File: src/rtl/ftf_rx_dec_28_pkg.sv
// ftf_pkg: shared widths, Fibonacci weights, FSM states and FTF pair rule for the 28-wire bus
package ftf_pkg;
    localparam int FBLEN28 = 20;
    localparam int FTF_WIRES = 28;
    localparam int BITS_PER_CYC = 7;
    localparam logic [FBLEN28-1:0] FTF_W [0:FTF_WIRES-1] = '{
        20'd1, 20'd1, 20'd2, 20'd3, 20'd5, 20'd8, 20'd13,
        20'd21, 20'd34, 20'd55, 20'd89, 20'd144, 20'd233, 20'd377,
        20'd610, 20'd987, 20'd1597, 20'd2584, 20'd4181, 20'd6765, 20'd10946,
        20'd17711, 20'd28657, 20'd46368, 20'd75025, 20'd121393, 20'd196418, 20'd317811
    };
    typedef enum logic [1:0] {IDLE, ACC, DONE} ftf_state_e;
    function automatic logic ftf_legal28(input logic [FTF_WIRES-1:0] t);
        logic bad;
        bad = 1'b0;
        for (int j = 0; j < FTF_WIRES - 1; j++)
            bad |= j[0] ? (t[j] & ~t[j+1]) : (~t[j] & t[j+1]);
        return ~bad;
    endfunction
endpackage

File: src/rtl/ftf_rx_dec_28_if.sv
// ftf_rx_dec_28_if: codeword-in / payload-out valid-ready bundle
interface ftf_rx_dec_28_if;
    import ftf_pkg::*;
    logic in_valid;
    logic in_ready;
    logic [FTF_WIRES-1:0] tsv;
    logic out_valid;
    logic out_ready;
    logic [FBLEN28-1:0] dataout;
    logic out_err;
    modport master (output in_valid, tsv, out_ready, input in_ready, out_valid, dataout, out_err);
    modport slave (input in_valid, tsv, out_ready, output in_ready, out_valid, dataout, out_err);
endinterface

File: src/rtl/ftf_legal_chk_28.sv
// ftf_legal_chk_28: combinational FTF legality check of one 28-bit codeword
module ftf_legal_chk_28 import ftf_pkg::*; (
    input  logic [FTF_WIRES-1:0] tsv,
    output logic                 legal
);
    assign legal = ftf_legal28(tsv);
endmodule

File: src/rtl/ftf_rx_dec_28.sv
// ftf_rx_dec_28: iterative FTF decoder, 7 weighted bits per cycle, with error flag and counter
module ftf_rx_dec_28 import ftf_pkg::*; (
    input  logic            clock,
    input  logic            reset_n,
    ftf_rx_dec_28_if.slave  bus,
    input  logic            clr_err,
    output logic [15:0]     err_count
);
    logic [1:0] state;
    logic [1:0] cnt;
    logic [FTF_WIRES-1:0] sr;
    logic [FBLEN28-1:0] acc;
    logic [FBLEN28-1:0] part;
    logic err;
    logic legal;
    logic accept;
    logic retire;
    ftf_legal_chk_28 u_chk (.tsv(bus.tsv), .legal(legal));
    assign accept = state == IDLE && bus.in_valid;
    assign retire = state == DONE && bus.out_ready;
    assign bus.in_ready = state == IDLE;
    assign bus.out_valid = state == DONE;
    assign bus.dataout = acc;
    assign bus.out_err = err;
    // sr shifts down each cycle, so the current slice always sits in the low bits
    always_comb begin
        part = '0;
        for (int i = 0; i < BITS_PER_CYC; i++)
            part += sr[i] ? FTF_W[5'(BITS_PER_CYC * int'(cnt) + i)] : '0;
    end
    always_ff @(posedge clock or negedge reset_n) begin
        if (!reset_n) begin
            state <= IDLE;
            cnt <= '0;
            sr <= '0;
            acc <= '0;
            err <= 1'b0;
            err_count <= '0;
        end else begin
            if (accept) begin
                state <= ACC;
                cnt <= '0;
                sr <= bus.tsv;
                acc <= '0;
                err <= ~legal;
            end else if (state == ACC) begin
                acc <= acc + part;
                sr <= sr >> BITS_PER_CYC;
                cnt <= cnt + 2'd1;
                state <= cnt == 2'd3 ? DONE : ACC;
            end else if (retire)
                state <= IDLE;
            if (clr_err)
                err_count <= {15'b0, retire & err};
            else if (retire & err & ~&err_count)
                err_count <= err_count + 16'd1;
        end
    end
endmodule

File: src/flat_wrapper.sv
// flat-port wrapper written by rule: the top's interface ports become plain ports
module ftf_rx_dec_28_flat import ftf_pkg::*;
  (clock, reset_n, clr_err, err_count, bus_in_valid, bus_tsv, bus_out_ready, bus_in_ready, bus_out_valid, bus_dataout, bus_out_err);
  ftf_rx_dec_28_if bus_i ();
  input  logic clock;
  input  logic reset_n;
  input  logic clr_err;
  output logic [15:0] err_count;
  input wire logic [$bits(bus_i.in_valid)-1:0] bus_in_valid;
  input wire logic [$bits(bus_i.tsv)-1:0] bus_tsv;
  input wire logic [$bits(bus_i.out_ready)-1:0] bus_out_ready;
  output wire logic [$bits(bus_i.in_ready)-1:0] bus_in_ready;
  output wire logic [$bits(bus_i.out_valid)-1:0] bus_out_valid;
  output wire logic [$bits(bus_i.dataout)-1:0] bus_dataout;
  output wire logic [$bits(bus_i.out_err)-1:0] bus_out_err;
  assign bus_i.in_valid = bus_in_valid;
  assign bus_i.tsv = bus_tsv;
  assign bus_i.out_ready = bus_out_ready;
  assign bus_in_ready = bus_i.in_ready;
  assign bus_out_valid = bus_i.out_valid;
  assign bus_dataout = bus_i.dataout;
  assign bus_out_err = bus_i.out_err;
  ftf_rx_dec_28 u_core (.clock(clock), .reset_n(reset_n), .bus(bus_i), .clr_err(clr_err), .err_count(err_count));
endmodule
File: config.mk
export PLATFORM = asap7
export DESIGN_NAME = ftf_rx_dec_28_flat
export DESIGN_NICKNAME = d
export VERILOG_FILES = /design/src/rtl/ftf_rx_dec_28_pkg.sv /design/src/rtl/ftf_rx_dec_28_if.sv /design/src/rtl/ftf_legal_chk_28.sv /design/src/rtl/ftf_rx_dec_28.sv /design/src/flat_wrapper.sv
export SDC_FILE = /design/constraint.sdc
export NUM_CORES = 1
export LEC_CHECK = 0
export BUFFER_PORTS_ARGS = -buffer_cell BUFx2_ASAP7_75t_R
export CAP_MARGIN = 10
export CORE_MARGIN = 1
export CORE_UTILIZATION = 40
export CORNER = BC
export CTS_BUF_LIST = BUFx16f_ASAP7_75t_R
export CTS_CLUSTER_SIZE = 24
export DETAILED_ROUTE_END_ITERATION = 7
export GPL_TIMING_DRIVEN = 0
export PLACE_DENSITY = 0.66
export SETUP_SLACK_MARGIN = 5.0
export SLEW_MARGIN = 25
export SYNTH_ARGS = -nofsm -noshare
export SYNTH_HDL_FRONTEND = slang
export SYNTH_SLANG_ARGS = --single-unit
File: constraint.sdc
# times in ps, capacitances in fF
create_clock -name clock -period 1475 [get_ports clock]
set_input_delay 442.5 -clock clock [delete_from_list [all_inputs] [get_ports clock]]
set_output_delay 442.5 -clock clock [all_outputs]
set_load 1 [all_outputs]
==> impl_metrics.py, run 1 <==
metrics = {
    "logic_synthesis": {
        "synthDominantCellAreaShare_pct": 25.97,
        "postSynthCellCount": 798,
        "ys_warn_count": 1,
        "netlist-cell-type-count": 39,
        "ys_seq_area_share_pct": 25.97,
        "synth-seq-cells": 69,
        "synth_area_um2": 100.7,
        "synth_area_leaders": "DFFASRHQNx1 (26%), FAx1 (8.7%), XNOR2x2 (8.3%)",
        "synth_top_flop_cell": "DFFASRHQNx1",
        "yosys.area.top_type": "DFFASRHQNx1",
        "synth-async-reset-ratio_pct": 100.0,
        "avgSynthCellArea_um2": 0.1262,
    },
    "timing": {
        "drv_slew": 0,
        "finClkSkew_ps": 4.549,
        "finalWorstSetupSlack_ps": 720.7,
        "slew_headroom_pct": 64.95,
        "fin_crit_ps": 754.3,
        "setup_viol": 0,
        "worstMarginPinSlew_ps": 112.1,
        "finalSetupTns_ps": 0,
        "min_period_over_period_pct": 51.14,
        "hold_viol": 0,
        "fmaxAchievable_ghz": 1.326,
        "rsz0062_at_grt": "no",
    },
    "setup_path": {
        "path_class": "reg -> reg",
        "reg2reg_depth": 25,
        "crit_arrival_ps": 777,
        "critPathRequiredTime_ps": 1498,
        "crit_path_end_kind": "flop",
        "start_kind": "flop",
        "r2r_setup_slack_ps": 721,
        "path_max_fanout": 10,
        "rr_endpoint": "u_core.bus.dataout[18]",
        "r2r_start": "u_core.cnt[0]",
    },
    "drt": {
        "routed.top_layer": "M5",
        "wl_m3_um": 1160,
        "ant_nets": 0,
        "via_per_inst": 7.355,
        "wl_per_cell_um": 2.204,
        "num_vias": 7877,
        "drc": 0,
        "drt_iter0_markers": 175,
        "wl_m2_um": 943,
        "drt-pass1-iter-count": 4,
        "routed_wl_um": 2360,
        "m4_wirelength_um": 200,
    },
    "placement": {
        "dp_hpwl_um": 1823,
        "place_congestion": 0.6060,
        "placedInstanceArea_um2": 112.3,
        "dp_slack_ps": 727.6,
        "port_buffers": 71,
    },
    "clocking": {
        "cts_setup_buffers": 0,
        "cts_tree": "built",
        "clk_pin_slew_ps": 9,
        "clockBufferDepth": 2,
        "cts_made_buffers": 9,
        "cts-resized-gates": 0,
        "clock-sinks": 69,
        "root_buffer": "BUFx16f",
        "cts_hold_buffers": 0,
        "insertion_delay_ps": 40,
        "htree_levels": 3,
    },
    "finish": {
        "fin_nets": 1026,
        "nFillCells": 1375,
        "layout-drive-gt1-share_pct": 33.09,
        "diodes": 0,
        "design_area_um2": 116.4,
        "area_delta_synth_final_pct": 15.55,
    },
    "hold_path": {
        "whs_endpoint": "u_core.sr[21]",
        "hold_path_depth": 1,
        "worstHoldStart": "u_core.sr[21]",
        "hold_class": "reg -> reg",
    },
    "floorplan": {
        "rows": 58,
        "die-area_um2": 319.3,
        "fp.coreArea_um2": 247.8,
        "die_h_um": 17.87,
        "start_util_pct": 40.65,
        "boundaryPins": 72,
        "fp.dieW_um": 17.87,
    },
    "global_route": {
        "grt_max_degree": 70,
        "grt_usage_pct": 8.952,
        "grt_pass1_wl_um": 3710,
        "gr-total-overflow": 0,
        "grt_pass1_vias": 7213,
    },
    "flow_run": {
        "cap_violations": 0,
    },
    "run_status": {
        "outcome": "finished, final reports clean",
    },
}
[synthesized netlist by cell type, types with 2 or more instances]
library cell	count
INVx1	132
AO21x1	90
DFFASRHQNx1	69
XNOR2x2	52
AO22x1	44
FAx1	43
BUFx2	41
AND2x2	33
AND3x1	31
NAND2x1	31
OR3x1	29
MAJx2	24
OR2x2	24
AO32x1	21
NOR2x1	20
OA21x2	17
OAI22x1	16
XOR2x2	14
OA211x2	11
OR4x1	10
OAI21x1	9
AOI21x1	7
OR5x1	5
AOI211x1	4
AND4x1	3
AO221x1	3
BUFx3	2
OA22x2	2
[critical path: stages (launching register included)]
cell and delay [ps]:
DFFASRHQNx1 51, BUFx2 31, BUFx2 29, NAND2x1 33
AND2x2 24, FAx1 85, OR3x1 45, FAx1 40
INVx1 23, OR3x1 19, AO21x1 12, AND3x1 19
AND5x2 34, NOR2x1 12, FAx1 25, INVx1 12
MAJx2 24, AO221x1 27, OA211x2 30, OR4x1 25
AND3x1 16, AO32x1 29, MAJx2 22, AO22x1 21
XOR2x2 24, AO32x1 17
[cells by family (layout without fill, tap and decap cells)]
| family | after synthesis | in the layout | share of synthesized area, % |
|---|---|---|---|
| AO/OA/AOI/OAI | 224 | 224 | 24.57 |
| flip-flops | 69 | 69 | 25.97 |
| buffers and inverters | 176 | 265 | 9.019 |
| adder cells (fa/ha/maj) | 67 | 67 | 11.84 |
| XOR/XNOR | 67 | 67 | 10.68 |
| other | 1 | 69 | 0.04343 |
| AND/OR/NAND/NOR | 194 | 194 | 17.88 |
[area by class of cell]
| class | count | area (um2) | area share, % |
|---|---|---|---|
| Clock buffer | 9 | 2.887 | 2.481 |
| Sequential cell | 69 | 26.16 | 22.48 |
| Tap cell | 116 | 3.383 | 2.907 |
| Buffer | 44 | 3.310 | 2.844 |
| Timing Repair Buffer | 73 | 5.817 | 4.999 |
| Clock inverter | 7 | 0.5978 | 0.5137 |
| Tie cell | 69 | 3.018 | 2.593 |
| Inverter | 132 | 5.774 | 4.961 |
| Multi-Input combinational cell | 552 | 65.44 | 56.23 |
[registers in the layout, summed over array words and instances, names as in the netlist]
signal              cells
u_core.err_count       16
u_core.state            2
u_core.sr              28
u_core.bus.dataout     20
u_core.bus.out_err      1
u_core.cnt              2
[stage by stage]
stage	utilization (%)	hold slack, ps	cells
final	46.97	41.54	1071
after global routing	46.97	42.97	1071
after CTS	46.71	41.31	1069
after detailed placement	45.30	40.78	1053
after global placement	45.30	41.00	1053
after floorplan	-	39.66	866
[per-layer routing]
layer | global-route usage, % | up-vias
M1 | - | 2854
M7 | 0 | -
M6 | 0 | 0
M3 | 18.32 | 465
M4 | 1.644 | 57
M5 | 1.976 | 0
M2 | 21.67 | 4501
[layout by cell type (no fill, tap or decap), drive strengths merged]
| cell type | n |
|---|---|
| AO221 | 3 |
| TIEHI | 69 |
| AO21 | 90 |
| OR3 | 30 |
| NOR2 | 20 |
| MAJ | 24 |
| AO32 | 21 |
| FA | 43 |
| BUF | 126 |
| OAI22 | 16 |
| OR2 | 25 |
| NAND2 | 32 |
| OR5 | 5 |
| DFFASRHQN | 69 |
| AND2 | 33 |
| NAND3 | 2 |
| OA22 | 2 |
| AND3 | 31 |
| OAI21 | 9 |
| INV | 139 |
| AND5 | 2 |
| AOI21 | 7 |
| AO22 | 44 |
| OR4 | 11 |
| OA21 | 17 |
| AND4 | 3 |
| AOI211 | 4 |
| XNOR2 | 53 |
| XOR2 | 14 |
| OA211 | 11 |
[worst max-delay path by stage]
stage / startpoint / end / slack (ps) / depth (start not counted)
after floorplan: u_core.cnt[0] / u_core.bus.dataout[18] / 792 / 25
after global placement: u_core.cnt[0] / u_core.bus.dataout[18] / 730 / 25
after detailed placement: u_core.cnt[0] / u_core.bus.dataout[18] / 728 / 25
after CTS: u_core.cnt[0] / u_core.bus.dataout[18] / 726 / 25
after global routing: u_core.cnt[0] / u_core.bus.dataout[18] / 700 / 25
final: u_core.cnt[0] / u_core.bus.dataout[18] / 721 / 25
Power of run 1 is not shown: default switching activity piles up to over one toggle a cycle in this logic, so the estimate is an artifact.
==> run 2, diff against run 1 <==
- clock period: 1475 -> 761 ps (I/O delays scaled with it)
==> impl_metrics.py, run 2 (same netlist as run 1, synthesis figures left out) <==
metrics = {
    "run_status": {
        "outcome": "finished, final reports clean",
    },
    "drt": {
        "num_vias": 7828,
        "routed_wl_um": 2368,
        "drt-pass1-iter-count": 6,
        "wl_per_cell_um": 2.207,
        "ant_nets": 0,
        "drt_iter0_markers": 164,
        "drc": 0,
        "via_per_inst": 7.295,
    },
    "floorplan": {
        "die_h_um": 17.87,
        "boundaryPins": 72,
        "fp.coreArea_um2": 247.8,
        "start_util_pct": 40.65,
        "fp.dieW_um": 17.87,
        "die-area_um2": 319.3,
        "rows": 58,
    },
    "timing": {
        "finalSetupTns_ps": 0,
        "fin_crit_ps": 730.6,
        "whs_ps": 41.68,
        "finClkSkew_ps": 3.459,
        "rsz0062_at_grt": "no",
        "min_period_over_period_pct": 96.01,
        "hold_viol": 0,
        "finalWorstSetupSlack_ps": 30.39,
        "setup_viol": 0,
        "fmaxAchievable_ghz": 1.369,
        "drv_slew": 0,
        "slew_headroom_pct": 67.10,
        "worstMarginPinSlew_ps": 105.3,
    },
    "flow_run": {
        "cap_violations": 0,
    },
    "clocking": {
        "insertion_delay_ps": 39,
        "clock-sinks": 69,
        "htree_levels": 3,
        "cts_made_buffers": 9,
        "clockBufferDepth": 2,
        "cts_tree": "built",
        "cts_setup_buffers": 0,
        "root_buffer": "BUFx16f",
        "cts_hold_buffers": 0,
        "clk_pin_slew_ps": 10,
        "cts-resized-gates": 0,
    },
    "finish": {
        "fin_nets": 1028,
        "area_delta_synth_final_pct": 15.72,
        "top_register": "u_core.sr",
        "nFillCells": 1374,
        "layout-drive-gt1-share_pct": 33.23,
        "diodes": 0,
        "final_cell_mix": "INVx1 (132), BUFx2 (112), AO21x1 (90)",
        "largest_reg_flops": 28,
        "final_common_cell": "INVx1",
    },
    "placement": {
        "dp_slack_ps": 13.56,
        "place_congestion": 0.6060,
        "dp_hpwl_um": 1823,
        "port_buffers": 71,
    },
    "setup_path": {
        "crit_path_end_kind": "flop",
        "crit_arrival_ps": 754,
        "start_kind": "flop",
        "critPathRequiredTime_ps": 784,
        "path_max_fanout": 10,
        "path_class": "reg -> reg",
    },
    "global_route": {
        "grt_pass1_wl_um": 3710,
        "gr-total-overflow": 0,
        "grt_max_degree": 70,
        "grt_pass1_vias": 7213,
        "grt_usage_pct": 8.952,
    },
    "hold_path": {
        "hold_class": "reg -> reg",
    },
}
==> run 2: per-stage QoR <==
stage          cells  cell area (um2)  utilization, %
4_1_cts         1069            115.7           46.71
2_1_floorplan    866            103.7               -
3_3_place_gp    1053            112.3           45.30
5_1_grt         1073            116.6           47.04
6_report        1073            116.6           47.04
3_5_place_dp    1053            112.3           45.30
==> run 2: critical path: stages (launching register included) <==
cell         delay [ps]
DFFASRHQNx1          51
BUFx2                30
BUFx2                30
BUFx2                31
NAND2x1              19
OA211x2              34
OAI21x1              14
FAx1                 54
FAx1                 51
INVx1                23
OR3x1                19
AO21x1               12
AND3x1               19
AND5x2               34
NOR2x1               12
FAx1                 25
INVx1                12
MAJx2                24
AO221x1              27
OA211x2              30
OR4x1                25
AND3x1               16
AO32x1               29
MAJx2                22
AO22x1               20
XOR2x2               24
AO32x1               17
==> run 2: worst paths after layout <==
path,start,end,slack [ps],cells past startpoint
worst max-delay path,u_core.cnt[0],u_core.bus.dataout[18],30,26
worst min-delay path,u_core.sr[25],u_core.sr[25],42,1
worst max register to register,u_core.cnt[0],u_core.bus.dataout[18],30,26
worst min register to register,u_core.sr[25],u_core.sr[25],42,1
max in group asynchronous,reset_n,u_core.sr[9],479,3
min in group asynchronous,reset_n,u_core.err_count[6],198,1
==> run 2: layer usage <==
layer / global-route usage, % / routed length (um)
M7: 0 / 0
M6: 0 / 0
M5: 1.976 / 54
M4: 1.644 / 194
M3: 18.32 / 1168
M2: 21.67 / 951
==> run 2: area by class of cell <==
class	instances	area, um2	share of cell area [%]
plain buffers	44	3.310	2.840
clock buffers	9	2.887	2.477
clock inverters	7	0.5978	0.5129
inverters	132	5.774	4.954
multi-input cells	552	65.44	56.14
flip-flops and latches	69	26.16	22.44
well taps	116	3.383	2.902
tie cells	69	3.018	2.589
repair buffers	75	5.992	5.141
Power of run 2 is left out for the same reason.
==> run 3, diff against run 2 <==
- BUFFER_PORTS_ARGS: -buffer_cell BUFx2_ASAP7_75t_R -> not set
- DONT_BUFFER_PORTS: not set -> 1
- PLACE_DENSITY: 0.66 -> 0.64
==> impl_metrics.py, run 3 (same netlist as run 1, synthesis figures left out) <==
metrics = {
    "placement": {
        "port_buffers": 0,
        "dp.cells": 982,
        "place_congestion": 0.5863,
        "dp_hpwl_um": 1827,
    },
    "clocking": {
        "cts_made_buffers": 9,
        "htree_levels": 3,
        "cts_hold_buffers": 0,
        "clock-sinks": 69,
        "root_buffer": "BUFx16f",
        "cts_tree": "built",
        "clockBufferDepth": 2,
        "cts-resized-gates": 0,
        "clk_pin_slew_ps": 12,
        "insertion_delay_ps": 40,
    },
    "setup_path": {
        "critPathLaunch": "u_core.cnt[0]",
        "critPathRequiredTime_ps": 783,
        "path_max_fanout": 10,
        "r2r_start": "u_core.cnt[0]",
        "crit_arrival_ps": 753,
        "start_kind": "flop",
        "crit_path_end_kind": "flop",
        "path_class": "reg -> reg",
    },
    "global_route": {
        "gr-max-usage-layer": "M2",
        "grt_pass1_wl_um": 3678,
        "gr-total-overflow": 0,
        "grt_max_degree": 70,
        "m2_usage_pct": 21.80,
        "grtUsagem4_pct": 2.264,
        "grtUsagem3_pct": 17.39,
        "grt_usage_pct": 8.963,
        "grt_pass1_vias": 6796,
    },
    "finish": {
        "seqCellArea_um2": 26.16,
        "nFillCells": 1302,
        "top_register": "u_core.sr",
        "fin_nets": 955,
        "final_cell_mix": "INVx1 (132), AO21x1 (90), DFFASRHQNx1 (69), TIEHIx1 (69), XNOR2x2 (52)",
        "layout-drive-gt1-share_pct": 27.63,
        "multi_input_area_um2": 65.44,
        "area_delta_synth_final_pct": 9.828,
        "layout.cells.non_filler": 999,
        "diodes": 0,
        "largest_reg_flops": 28,
        "final_common_cell": "INVx1",
    },
    "timing": {
        "hold_viol": 0,
        "fmaxAchievable_ghz": 1.369,
        "worstMarginPinSlew_ps": 106.0,
        "finClkSkew_ps": 5.602,
        "min_period_over_period_pct": 96.01,
        "fin_crit_ps": 730.6,
        "finalSetupTns_ps": 0,
        "drv_slew": 0,
        "slew_headroom_pct": 66.87,
        "whs_ps": 41.80,
        "setup_viol": 0,
        "rsz0062_at_grt": "no",
    },
    "drt": {
        "drt_iter0_markers": 259,
        "ant_nets": 0,
        "m4_wirelength_um": 229,
        "wl_m3_um": 1143,
        "via_per_inst": 7.550,
        "num_vias": 7542,
        "routed_wl_um": 2376,
        "wl_per_cell_um": 2.378,
        "drc": 0,
        "wl_m2_um": 914,
        "drt-pass1-iter-count": 4,
    },
    "floorplan": {
        "fp.coreArea_um2": 247.8,
        "die_h_um": 17.87,
        "fp.dieW_um": 17.87,
        "boundaryPins": 72,
        "die-area_um2": 319.3,
        "start_util_pct": 40.65,
        "rows": 58,
    },
    "hold_path": {
        "worstHoldStart": "u_core.sr[27]",
        "hold_class": "reg -> reg",
    },
    "run_status": {
        "outcome": "finished, final reports clean",
    },
    "flow_run": {
        "cap_violations": 0,
    },
}
run 3: changes by cell type in the layout (fill, tap and decap cells not counted), sizes merged:
cell,change
BUF,-73
INV,-1
run 3: layout make-up:
cell class / count / share of cell area (%)
Tap cell: 116 / 3.058
Sequential cell: 69 / 23.65
Clock inverter: 6 / 0.4350
Multi-Input combinational cell: 552 / 59.15
Tie cell: 69 / 2.728
Timing Repair Buffer: 2 / 0.1582
Clock buffer: 9 / 2.610
Buffer: 44 / 2.992
Inverter: 132 / 5.219
run 3: critical path, stage by stage (launching register included):
cell and delay (ps):
DFFASRHQNx1 49, BUFx2 29, BUFx2 30, BUFx2 31, NAND2x1 19, OA211x2 35, OAI21x1 14, FAx1 53
FAx1 51, INVx1 23, OR3x1 19, AO21x1 12, AND3x1 19, AND5x2 34, NOR2x1 12, FAx1 25
INVx1 12, MAJx2 25, AO221x1 27, OA211x2 30, OR4x1 25, AND3x1 16, AO32x1 28, MAJx2 22
AO22x1 21, XOR2x2 25, AO32x1 17
run 3: routing by layer:
| metal | vias to the layer above | part of all wire [%] |
|---|---|---|
| M5 | 0 | 3.7 |
| M2 | 4329 | 38 |
| M1 | 2709 | - |
| M7 | - | 0 |
| M4 | 77 | 9.6 |
| M3 | 427 | 48 |
| M6 | 0 | 0 |
run 3: timing repair:
| item | 4_1_cts | 5_1_grt |
|---|---|---|
| setup endpoints to repair | 0 | 1 |
| setup buffers | 0 | 2 |
| hold endpoints to repair | 0 | 0 |
run 3: worst paths after layout:
kind / slack (ps) / end / cells past startpoint
worst max-delay path: 30 / u_core.bus.dataout[18] / 26
worst min-delay path: 42 / u_core.sr[27] / 1
worst max register to register: 30 / u_core.bus.dataout[18] / 26
worst min register to register: 42 / u_core.sr[27] / 1
max in group asynchronous: 563 / u_core.sr[23] / 0
min in group asynchronous: 173 / u_core.err_count[2] / 0
run 3: stage by stage:
stage	worst slack [ps]	instance area, um2	util (%)
2_1_floorplan	78.21	103.7	-
3_3_place_gp	20.80	107.1	43.22
3_5_place_dp	19.54	107.1	43.22
4_1_cts	14.52	110.4	44.57
5_1_grt	11.99	110.6	44.65
6_report	30.39	110.6	44.65
Power of run 3 is left out for the same reason.
